--- src/rtl/pwc_pkg.sv ---
// Shared definitions for the pulse width classifier: FSM state encoding and
// the unsigned absolute-difference helper used for classification.
package pwc_pkg;

    // Widest TIMER_W supported. Callers zero-extend their operands to this width.
    localparam int PWC_DIFF_W = 32;

    typedef enum logic {
        PWC_LOW  = 1'b0,
        PWC_HIGH = 1'b1
    } pwc_state_e;

    // |a - b| on unsigned operands. The larger value is always the minuend, so
    // the result cannot wrap.
    function automatic logic [PWC_DIFF_W-1:0] pwc_abs_diff(
        input logic [PWC_DIFF_W-1:0] a,
        input logic [PWC_DIFF_W-1:0] b
    );
        return (a >= b) ? (a - b) : (b - a);
    endfunction

endpackage

--- src/rtl/pwc_output_slot.sv ---
// One-entry valid/ready holding register for classifier results.
// A result offered while the slot is full and not draining is dropped, the
// held result is kept, and a sticky overflow flag is raised.
module pwc_output_slot #(
    parameter int WIDTH = 8
) (
    input  logic             clock,
    input  logic             reset,
    input  logic             load_i,
    input  logic             bit_i,
    input  logic [WIDTH-1:0] width_i,
    input  logic             ready_i,
    output logic             valid_o,
    output logic             bit_o,
    output logic [WIDTH-1:0] width_o,
    output logic             overflow_o
);

    logic             valid_q;
    logic             bit_q;
    logic [WIDTH-1:0] width_q;
    logic             overflow_q;

    // The slot can take a new result when it is empty or is handing its
    // current result over on this same edge.
    logic slot_free;
    assign slot_free = !valid_q || ready_i;

    // Load, drain and overflow tracking for the holding register.
    always_ff @(posedge clock) begin
        if (reset) begin
            valid_q    <= 1'b0;
            bit_q      <= 1'b0;
            width_q    <= '0;
            overflow_q <= 1'b0;
        end else begin
            // NOTE: non-blocking assignments here so every register in this
            // block sees the pre-edge values of the others, like real flops.
            if (load_i && slot_free) begin
                valid_q <= 1'b1;
                bit_q   <= bit_i;
                width_q <= width_i;
            end else if (valid_q && ready_i) begin
                valid_q <= 1'b0;
            end
            if (load_i && !slot_free) begin
                overflow_q <= 1'b1;
            end
        end
    end

    assign valid_o    = valid_q;
    assign bit_o      = bit_q;
    assign width_o    = width_q;
    assign overflow_o = overflow_q;

endmodule

--- src/rtl/pulse_width_classifier.sv ---
// Pulse width classifier: times each high pulse on digital_in, learns the
// shortest and longest accepted widths, and reports each pulse as short (0)
// or long (1) through a one-entry valid/ready output slot.
// Optional: define PWC_INPUT_SYNC_EN to pass digital_in through a 2-flop
// synchroniser before sampling (edge timing shifts by 2 cycles).
module pulse_width_classifier
    import pwc_pkg::*;
#(
    parameter int TIMER_W   = 8,
    parameter int MIN_PULSE = 2
) (
    input  logic               clock,
    input  logic               reset,
    input  logic               digital_in,
    input  logic               clear_training,
    output logic               out_valid,
    input  logic               out_ready,
    output logic               out_bit,
    output logic [TIMER_W-1:0] out_width,
    output logic [TIMER_W-1:0] min_width,
    output logic [TIMER_W-1:0] max_width,
    output logic               trained,
    output logic               timeout,
    output logic               overflow
);

    localparam logic [TIMER_W-1:0] TIMER_MAX = '1;
    localparam logic [TIMER_W-1:0] MIN_W     = TIMER_W'(MIN_PULSE);

    logic s;
    logic prev_q;

`ifdef PWC_INPUT_SYNC_EN
    logic sync1_q;
    logic sync2_q;

    // Two-flop synchroniser for the asynchronous serial input.
    always_ff @(posedge clock) begin
        if (reset) begin
            sync1_q <= 1'b0;
            sync2_q <= 1'b0;
        end else begin
            sync1_q <= digital_in;
            sync2_q <= sync1_q;
        end
    end

    assign s = sync2_q;
`else
    assign s = digital_in;
`endif

    logic rise;
    logic fall;
    assign rise = s && !prev_q;
    assign fall = !s && prev_q;

    pwc_state_e         state_q;
    logic [TIMER_W-1:0] timer_q;
    logic [TIMER_W-1:0] timer_d;
    logic               timeout_q;

    // Saturating increment; holds at TIMER_MAX once reached.
    assign timer_d = (timer_q == TIMER_MAX) ? timer_q : timer_q + 1'b1;

    // Pulse FSM: LOW waits for a rising edge, HIGH counts until the falling
    // edge. The timer and sticky timeout are owned here.
    always_ff @(posedge clock) begin
        if (reset) begin
            state_q   <= PWC_LOW;
            prev_q    <= 1'b0;
            timer_q   <= '0;
            timeout_q <= 1'b0;
        end else begin
            prev_q <= s;
            case (state_q)
                PWC_LOW: begin
                    if (rise) begin
                        state_q   <= PWC_HIGH;
                        timer_q   <= TIMER_W'(1);
                        timeout_q <= 1'b0;
                    end
                end
                PWC_HIGH: begin
                    if (fall) begin
                        state_q <= PWC_LOW;
                    end else if (s) begin
                        timer_q <= timer_d;
                        if (timer_d == TIMER_MAX) begin
                            timeout_q <= 1'b1;
                        end
                    end
                end
                default: state_q <= PWC_LOW;
            endcase
        end
    end

    logic [TIMER_W-1:0] min_q;
    logic [TIMER_W-1:0] max_q;

    logic                  accept;
    logic                  class_bit;
    logic [PWC_DIFF_W-1:0] d_min;
    logic [PWC_DIFF_W-1:0] d_max;

    // Evaluate the pulse at its falling edge against the pre-update min/max.
    // Glitches and timed-out pulses are discarded entirely.
    always_comb begin
        // NOTE: every output of this block gets a default first, so no path
        // leaves it unassigned and no latch is inferred.
        accept    = 1'b0;
        d_min     = pwc_abs_diff(PWC_DIFF_W'(timer_q), PWC_DIFF_W'(min_q));
        d_max     = pwc_abs_diff(PWC_DIFF_W'(timer_q), PWC_DIFF_W'(max_q));
        class_bit = !(d_min < d_max);
        if (state_q == PWC_HIGH && fall && !timeout_q && timer_q >= MIN_W) begin
            accept = 1'b1;
        end
    end

    // Adaptive min/max learning; a training clear takes priority over any
    // update from a coincident evaluation.
    always_ff @(posedge clock) begin
        if (reset || clear_training) begin
            min_q <= '1;
            max_q <= '0;
        end else if (accept) begin
            if (timer_q < min_q) min_q <= timer_q;
            if (timer_q > max_q) max_q <= timer_q;
        end
    end

    pwc_output_slot #(
        .WIDTH(TIMER_W)
    ) u_output_slot (
        .clock      (clock),
        .reset      (reset),
        .load_i     (accept),
        .bit_i      (class_bit),
        .width_i    (timer_q),
        .ready_i    (out_ready),
        .valid_o    (out_valid),
        .bit_o      (out_bit),
        .width_o    (out_width),
        .overflow_o (overflow)
    );

    assign min_width = min_q;
    assign max_width = max_q;
    assign trained   = (min_q < max_q);
    assign timeout   = timeout_q;

endmodule

--- config.mk ---
export PLATFORM = ihp-sg13g2
export DESIGN_NAME = pulse_width_classifier
export DESIGN_NICKNAME = d
export VERILOG_FILES = /design/src/rtl/pwc_pkg.sv /design/src/rtl/pwc_output_slot.sv /design/src/rtl/pulse_width_classifier.sv
export SDC_FILE = /design/constraint.sdc
export NUM_CORES = 1
export LEC_CHECK = 0
export ABC_AREA = 1
export ABC_CLOCK_PERIOD_IN_PS = 2000
export BUFFER_PORTS_ARGS = -buffer_cell sg13g2_buf_2
export CORE_UTILIZATION = 50
export DETAILED_ROUTE_END_ITERATION = 10
export PLACE_DENSITY = 0.72
export SLEW_MARGIN = 20
export SYNTH_ARGS = -nofsm -noshare
export SYNTH_HDL_FRONTEND = slang
export SYNTH_HIERARCHICAL = 1
export SYNTH_SLANG_ARGS = --single-unit
--- constraint.sdc ---
create_clock -name clock -period 2 [get_ports clock]
set_input_delay 0.4 -clock clock [delete_from_list [all_inputs] [get_ports clock]]
set_output_delay 0.4 -clock clock [all_outputs]
set_load 0.01 [all_outputs]
==> impl_metrics.ini, run 1 <==
[outcome]
status = complete, but fails checks
violations = setup timing

[clock_tree]
clock_latency_ns = 0.23
cts_sinks = 38
numCtsBuffers = 9
path_clk_slew_ns = 0.04
clk_path_buf_depth = 2
htreeDepth = 3
cts_tree = done
cts_root_buf = buf_4

[worst_setup_path]
start_kind = flip-flop
cp-end-kind = flip-flop
crit_path_top_delay_cell = dfrbpq_2
max_stage_delay_ns = 0.23
arrival_ns = 2.14
cp_max_fo = 5
worstPathRequired_ns = 2.12
r2r-start = timer_q[2]
worstSetupPathType = flip-flop to flip-flop
startpoint = timer_q[2]
crit_top_cell = buf_1

[power]
p_leak_nw = 249
vdd_drop_max_mv = 3.35
p_seq_share_pct = 69.9
p_sw_share_pct = 16.7
clkPwrFrac_pct = 24.0
p_int_w = 0.00121
power_density_nw_per_um2 = 221
p_comb_share_pct = 6.1
power_switching_w = 0.000242

[timing]
slew_headroom_pct = 89.5
finalCriticalPeriod_ns = 2.02
rsz0062_at_grt = true
min_period_over_period_pct = 101
finClkSkew_ns = 0.00502
setup_viol = 1
timing.fmax_mhz = 494
final_hold_viol_count = 0
max_slew.worst_pin.slew_ns = 0.263
tns_ns = -0.0233
slew_viol_final = 0
drv_fanout = 0
setup_ws_ns = -0.0233

[route]
viasPerCell = 5.46
drc = 0
metal4_length_um = 565
wl_mm = 12.0
num_vias = 3221
wl_metal2_mm = 6.40
route.metal3.wl_mm = 5.00
drtIter0Drc = 212
routed.top_layer = Metal5
wl_per_cell_um = 20.3
first_pass_iters = 4
route.antenna.remaining_nets = 0

[logic_synthesis]
ys_seq_elements = 38
ys.flop_type = dfrbpq_1
yosys.area.top_type = dfrbpq_1
synthSimpleGateAreaFrac_pct = 36.1
syn_inst = 450
yosysUniqueCellTypes = 30
avgSynthCellArea_um2 = 11.9
synth_common_cells = nand2_1 (92), inv_1 (62), nor2_1 (47)
yosys_warnings = 4
yosysMostFrequentCell = nand2_1
synth_xor_area_share_pct = 2.99
muxShareOfSynthArea_pct = 0
synth_area_um2 = 5340
synth-seq-area-share_pct = 34.9
synth-compound-area-share_pct = 14.9
synthTopCellsByArea = dfrbpq_1 (35%), nand2_1 (13%), nor2_1 (6.4%), inv_1 (6.3%), a21oi_1 (6.1%)
synth_top_cell_area_share_pct = 34.9
synth_comb_area_leader = simple AND/OR/NAND/NOR gates

[floorplan]
start_util_pct = 52.9
design.die.area_um2 = 19100
ios = 34
taps = 0
coreArea_um2 = 10100
die_w_um = 138
die_h_um = 138
placementRows = 26

[global_route]
grt_use_total_pct = 8.44
grt_pass1_vias = 3106
overflow = 0
grt_max_degree = 9
grt_pass1_wl_mm = 18.6
antenna_found_initial = 0

[min_path]
holdCritStartpoint = state_q
hold_path.class = flip-flop to flip-flop

[final_layout]
syn_to_final_growth_pct = 23.1
finish.instance_area_um2 = 6570
antenna_cells = 0
drive_gt1_share_pct = 22.2
fillers = 570
nets = 595

[place]
placed_area_um2 = 6020
gp_congestion = 0.469
port_buffers = 33
dp_hpwl_mm = 9.38

[job]
maxCapViolCount = 0
## path summary, 6_finish.rpt
path         cells after the start  slack, ns                  end
max                             26      -0.02  u_output_slot/bit_o
min                              2       0.31              state_q
max reg2reg                     26      -0.02  u_output_slot/bit_o
min reg2reg                      2       0.31              state_q
## flip-flops by register name, summed over array words and instances (netlist names)
signal,count
u_output_slot/valid_o,1
u_output_slot/width_o,8
timer_q,8
max_width,8
u_output_slot/overflow_o,1
prev_q,1
min_width,8
state_q,1
u_output_slot/bit_o,1
timeout,1
## layer usage
layer	track usage (%)	up-vias
Metal2	21.4	1413
Metal4	0.0970	2
Metal3	13.3	109
Metal1	-	1697
Metal5	0	-
## power groups by stage
stage	clock (W)	sequential, W	combinational (W)
after floorplan	0	0.00102	0.0000579
after global placement	0	0.00102	0.0000795
after detailed placement	0	0.00102	0.0000798
after CTS	0.000359	0.00101	0.0000802
after global routing	0.000392	0.00101	0.000101
final	0.000348	0.00101	0.0000882
## worst max-delay path: cells and delay by family (launching register included)
kind,cells,cell delay (ns)
AO/OA/AOI/OAI,3,0.18
flip-flops,1,0.23
AND/OR/NAND/NOR,10,0.53
XOR/XNOR,1,0.12
buffers and inverters,12,0.84
## metrics by stage
step                total power (W)  setup slack (ns)  utilization [%]  std cells  hold slack (ns)
floorplan                   0.00108             0.243                -        486            0.280
global placement            0.00110            0.0623             59.6        546            0.283
detailed placement          0.00110          -0.00264             59.6        546            0.300
CTS                         0.00145            0.0224             61.1        557            0.312
global route                0.00151            -0.146             65.1        590            0.333
finish                      0.00145           -0.0233             65.1        590            0.311
## repair_timing
item | in CTS | in global routing
gates resized for setup | 1 | 49
endpoints found under the setup margin | 1 | 2
setup buffers | 0 | 33
hold buffers | 0 | 0
pin swaps | 0 | 19
## kinds of logic after synthesis
| family | count (synthesis) |
|---|---|
| AOI/OAI and AO/OA | 82 |
| xor gates and xnor gates | 11 |
| buffers and inverters | 83 |
| DFF | 38 |
| other | 2 |
| and+or+nand+nor | 234 |
## layout by cell type (no fill, tap or decap)
master	instances
nor2_1	31
a221oi_1	3
inv_4	3
o21ai_1	29
nand4_1	3
nand2_2	27
nand2b_1	15
a21o_1	3
dfrbpq_1	25
nand3_1	31
xnor2_1	8
nand2_1	79
a21oi_2	1
a21oi_1	36
a22oi_1	10
buf_2	35
inv_1	61
and2_2	1
buf_8	1
nor2b_1	14
nand2b_2	1
inv_2	11
dfrbpq_2	13
tiehi	38
nor3_1	4
xor2_1	3
nor4_1	1
nor2_2	27
buf_1	65
buf_4	10
inv_8	1
## final cells by class
type | instances | area [um^2] | share of cell area (%)
Multi-Input combinational cell | 327 | 2990 | 45.5
Sequential cell | 38 | 1890 | 28.7
Timing Repair Buffer | 102 | 827 | 12.6
Inverter | 74 | 452 | 6.87
Tie cell | 38 | 276 | 4.20
Clock buffer | 9 | 131 | 1.99
Clock inverter | 2 | 10.9 | 0.166
Power figures use the tool's default switching activity.
==> inputs of run 2 (changes only) <==
--- a/config.mk
+++ b/config.mk
@@ -6,7 +6,7 @@
 export NUM_CORES = 1
 export LEC_CHECK = 0
 export ABC_AREA = 1
-export ABC_CLOCK_PERIOD_IN_PS = 2000
+export ABC_CLOCK_PERIOD_IN_PS = 1900
 export BUFFER_PORTS_ARGS = -buffer_cell sg13g2_buf_2
 export CORE_UTILIZATION = 50
 export DETAILED_ROUTE_END_ITERATION = 10
==> constraint.sdc (replaced) <==
create_clock -name clock -period 1.9 [get_ports clock]
set_input_delay 0.38 -clock clock [delete_from_list [all_inputs] [get_ports clock]]
set_output_delay 0.38 -clock clock [all_outputs]
set_load 0.01 [all_outputs]
==> run 2 against run 1 <==
The run still ends with setup timing unresolved. Combinational power rose by 5.1%. Count of clock-buffer cells in the layout is the same. Worst hold slack worse by 0.0089 ns. Global-route usage up 0.39 points. Register-to-register slack better by 0.02 ns. Utilization down 0.40 points. Sequential power increased by 6%. Cell count did not move. Flip-flop and latch count unchanged. Critical path type unchanged. Largest cell class unchanged.
==> impl_metrics.ini, run 2 (synthesis gave the netlist of run 1 again) <==
[global_route]
grt_max_degree = 9
grt_pass1_wl_mm = 19.4
grt_use_total_pct = 8.82
grt_pass1_vias = 3186
antenna_found_initial = 0
overflow = 0

[timing]
finClkSkew_ns = 0.00475
setup_viol = 1
slew_headroom_pct = 87.0
max_slew.worst_pin.slew_ns = 0.327
slew_viol_final = 0
finalCriticalPeriod_ns = 1.90
final_hold_viol_count = 0
drv_fanout = 0
setup_ws_ns = -0.00369
rsz0062_at_grt = true
timing.fmax_mhz = 525
min_period_over_period_pct = 100

[worst_setup_path]
crit_path_top_delay_cell = dfrbpq_2
start_kind = flip-flop
cp_max_fo = 7
cp-end-kind = flip-flop
rrSetupSlack_ns = -0.004
worstSetupPathType = flip-flop to flip-flop
arrival_ns = 2.02
crit_top_cell = nand2_2
max_stage_delay_ns = 0.22
critPathTopFamily = simple AND/OR/NAND/NOR gates
crit_buf_inv = 5
worstPathRequired_ns = 2.01

[final_layout]
fillers = 555
finalCoreUtilization_pct = 64.7
regArea_um2 = 1880
final_common_cell = nand2_1
nets = 595
multi_input_area_um2 = 2950
final_cell_mix = nand2_1 (86), buf_1 (61), inv_1 (60)
antenna_cells = 0
syn_to_final_growth_pct = 22.3
drive_gt1_share_pct = 20.7

[clock_tree]
path_clk_slew_ns = 0.04
cts_tree = done
cts_sinks = 38
numCtsBuffers = 9
clk_path_buf_depth = 2
cts_root_buf = buf_4
hold_buffers = 0
htreeDepth = 3
clock_latency_ns = 0.23

[floorplan]
die_h_um = 138
taps = 0
die_w_um = 138
design.die.area_um2 = 19100
coreArea_um2 = 10100
start_util_pct = 52.9
placementRows = 26
ios = 34

[power]
power_density_nw_per_um2 = 234
vdd_drop_max_mv = 3.77
p_leak_nw = 251

[route]
route.metal3.wl_mm = 5.23
drtIter0Drc = 205
drc = 0
wl_metal2_mm = 6.26
metal4_length_um = 471
wl_per_cell_um = 20.3
num_vias = 3195
wl_mm = 12.0
viasPerCell = 5.42
first_pass_iters = 4
route.antenna.remaining_nets = 0

[outcome]
status = complete, but fails checks
violations = setup timing

[job]
maxCapViolCount = 0

[place]
gp_congestion = 0.475
port_buffers = 33
place_ws_ns = -0.0445
dp_hpwl_mm = 9.78

[min_path]
hold_path.class = flip-flop to flip-flop
==> run 2: cell types whose count changed in the layout (fill, tap and decap cells not counted), moves of 3 or more <==
cell | previous run | this run
nor2_2 | 27 | 22
buf_1 | 65 | 61
nor2_1 | 31 | 36
buf_2 | 35 | 38
inv_2 | 11 | 14
nand2_2 | 27 | 20
nand2_1 | 79 | 86
==> run 2: metrics by stage <==
| stage | setup TNS [ns] | instances | area [um^2] | hold WS, ns | total power, W |
|---|---|---|---|---|---|
| 2_1_floorplan | 0 | 486 | 5600 | 0.280 | 0.00114 |
| 3_3_place_gp | 0 | 570 | 6210 | 0.285 | 0.00116 |
| 3_5_place_dp | -0.0445 | 570 | 6210 | 0.292 | 0.00116 |
| 4_1_cts | 0 | 583 | 6400 | 0.306 | 0.00153 |
| 5_1_grt | -0.248 | 590 | 6530 | 0.319 | 0.00159 |
| 6_report | -0.00369 | 590 | 6530 | 0.302 | 0.00153 |
==> run 2: area by class of cell <==
cell class / instances / share of cell area [%]
sequential: 38 / 28.8
inverter: 74 / 6.83
tie: 38 / 4.22
timing repair buffer: 102 / 12.9
multi-input combinational: 327 / 45.1
clock inverter: 2 / 0.167
clock buffer: 9 / 2.00
==> run 2: worst paths after layout <==
path / cells past startpoint / start / to
worst max register to register: 25 / timer_q[1] / u_output_slot/bit_o
worst max-delay path: 25 / timer_q[1] / u_output_slot/bit_o
worst min-delay path: 2 / u_output_slot/overflow_o / u_output_slot/overflow_o
worst min register to register: 2 / u_output_slot/overflow_o / u_output_slot/overflow_o
==> run 2: routing by layer <==
| metal | vias to the layer above | part of all wire, % | global-route usage, % |
|---|---|---|---|
| Metal2 | 1413 | 52 | 23.1 |
| Metal1 | 1701 | - | - |
| Metal4 | 0 | 3.9 | 0 |
| Metal5 | - | 0 | 0 |
| Metal3 | 81 | 44 | 13.4 |
==> run 2: worst register-to-register path, delay by kind of cell (launching register included) <==
| kind | cells | stage delay (ns) |
|---|---|---|
| buffers and inverters | 5 | 0.31 |
| AND/OR/NAND/NOR | 17 | 0.96 |
| XOR/XNOR | 1 | 0.12 |
| flip-flops | 1 | 0.22 |
| AO/OA/AOI/OAI | 2 | 0.15 |
==> run 2: timing repair <==
| item | in CTS | in global routing |
|---|---|---|
| endpoints found under the setup margin | 1 | 2 |
| setup buffers | 2 | 7 |
| pin swaps | 1 | 4 |
| gates resized for setup | 13 | 22 |
| cloned | 0 | 0 |
==> run 2: power by group <==
group	total, W	internal, W	switching, W
Sequential	0.00107	0.00106	0.00000307
Combinational	0.0000927	0.0000301	0.0000625
Clock	0.000370	0.000177	0.000193
==> inputs of run 3 (changes only) <==
--- a/config.mk
+++ b/config.mk
@@ -6,7 +6,7 @@
 export NUM_CORES = 1
 export LEC_CHECK = 0
 export ABC_AREA = 1
-export ABC_CLOCK_PERIOD_IN_PS = 1900
+export ABC_CLOCK_PERIOD_IN_PS = 2150
 export BUFFER_PORTS_ARGS = -buffer_cell sg13g2_buf_2
 export CORE_UTILIZATION = 50
 export DETAILED_ROUTE_END_ITERATION = 10
==> constraint.sdc (replaced) <==
create_clock -name clock -period 2.15 [get_ports clock]
set_input_delay 0.43 -clock clock [delete_from_list [all_inputs] [get_ports clock]]
set_output_delay 0.43 -clock clock [all_outputs]
set_load 0.01 [all_outputs]
==> run 3 against run 2 <==
Maximum frequency shrank 3.5%. Global-route usage down 0.86 points. Design area fell by 5.3%. Count of clock-buffer cells in the layout unchanged. The run now ends clean. Die area is the same.
==> impl_metrics.ini, run 3 (synthesis gave the netlist of run 1 again) <==
[outcome]
status = finished clean

[clock_tree]
cts_tree = done
cts_sinks = 38
path_clk_slew_ns = 0.04
clk_path_buf_depth = 2
hold_buffers = 0
numCtsBuffers = 9
cts_root_buf = buf_4
clock_latency_ns = 0.23
htreeDepth = 3

[floorplan]
die_w_um = 138
coreArea_um2 = 10100
placementRows = 26
design.die.area_um2 = 19100
taps = 0
start_util_pct = 52.9
die_h_um = 138
ios = 34

[final_layout]
nets = 559
antenna_cells = 0
finalNonFillerCells = 554
drive_gt1_share_pct = 17.9
final_common_cell = nand2_1
final_cell_mix = nand2_1 (89), inv_1 (63), nor2_1 (42)
finish.instance_area_um2 = 6180
syn_to_final_growth_pct = 15.8
finalCoreUtilization_pct = 61.3

[timing]
slew_viol_final = 0
setup_viol = 0
max_slew.worst_pin.slew_ns = 0.223
timing.fmax_mhz = 507
setup_ws_ns = 0.176
finalCriticalPeriod_ns = 1.97
finClkSkew_ns = 0.00787
slew_headroom_pct = 91.1
drv_fanout = 0
min_period_over_period_pct = 91.8
final_hold_viol_count = 0

[worst_setup_path]
ff2ff_path_depth = 25
max_stage_delay_ns = 0.26
crit_path_top_delay_cell = dfrbpq_1
startpoint = timer_q[0]
worstSetupPathType = flip-flop to flip-flop
rrSetupSlack_ns = 0.18
critPathTopFamily = simple AND/OR/NAND/NOR gates
cp-end-kind = flip-flop
r2r-start = timer_q[0]
crit_top_cell = nand2_1
reg2reg_to = u_output_slot/bit_o
worstPathRequired_ns = 2.27
crit_buf_inv = 1
start_kind = flip-flop
arrival_ns = 2.09
cp_max_fo = 6

[min_path]
whs_path_depth = 2
holdCritStartpoint = state_q
min_to = state_q
hold_path.class = flip-flop to flip-flop

[place]
placed_area_um2 = 5920
place_ws_ns = 0.0575
gp_congestion = 0.464
port_buffers = 33
dp.cells = 533
dp_hpwl_mm = 8.88

[route]
drc = 0
wl_mm = 10.9
route.antenna.remaining_nets = 0
wl_per_cell_um = 19.6
drtIter0Drc = 211
viasPerCell = 5.46
num_vias = 3026
first_pass_iters = 4

[global_route]
grt_max_degree = 9
grt_pass1_vias = 2976
overflow = 0
grt_use_total_pct = 7.96
antenna_found_initial = 0
grt_pass1_wl_mm = 17.7

[power]
vdd_drop_max_mv = 4.79
p_leak_nw = 261
power_density_nw_per_um2 = 217

[job]
maxCapViolCount = 0
[run 3: where the power goes]
part           internal (W)  switching [W]
combinational     0.0000243      0.0000501
sequential         0.000939     0.00000444
clock              0.000156       0.000166
[run 3: stage by stage]
step | setup TNS [ns] | power (W) | hold slack (ns)
2_1_floorplan | 0 | 0.00101 | 0.280
3_3_place_gp | 0 | 0.00102 | 0.286
3_5_place_dp | 0 | 0.00103 | 0.308
4_1_cts | 0 | 0.00135 | 0.319
5_1_grt | -0.0192 | 0.00139 | 0.334
6_report | 0 | 0.00134 | 0.314
[run 3: area by class of cell]
type	count	area (um^2)
Tie cell	38	276
Sequential cell	38	1870
Multi-Input combinational cell	327	2910
Fill cell	606	3910
Inverter	74	441
Clock buffer	9	131
Clock inverter	2	10.9
Timing Repair Buffer	66	543
[run 3: how the worst max path moves through the flow]
| stage | to | cells past startpoint | slack, ns |
|---|---|---|---|
| finish | u_output_slot/bit_o | 25 | 0.18 |
| global route | u_output_slot/bit_o | 24 | -0.02 |
| CTS | u_output_slot/bit_o | 26 | 0.05 |
| detailed placement | u_output_slot/bit_o | 26 | 0.06 |
| global placement | u_output_slot/bit_o | 25 | 0.11 |
| floorplan | u_output_slot/bit_o | 26 | 0.39 |
[run 3: per-layer routing]
metal,GRT usage [%],wire [um],up-vias
Metal5,0,0,-
Metal2,20.2,5870,1328
Metal1,-,-,1633
Metal3,12.6,4750,65
Metal4,0,259,0
[run 3: worst min-delay path, delay by kind of cell (launching register included)]
family	cells	cell delay, ns
flops	1	0.19
compound gates	1	0.05
simple gates	1	0.04
[run 3: repair_timing]
item,CTS,global route
setup endpoints to repair,0,2
gates resized for setup,0,18
setup buffers,0,10
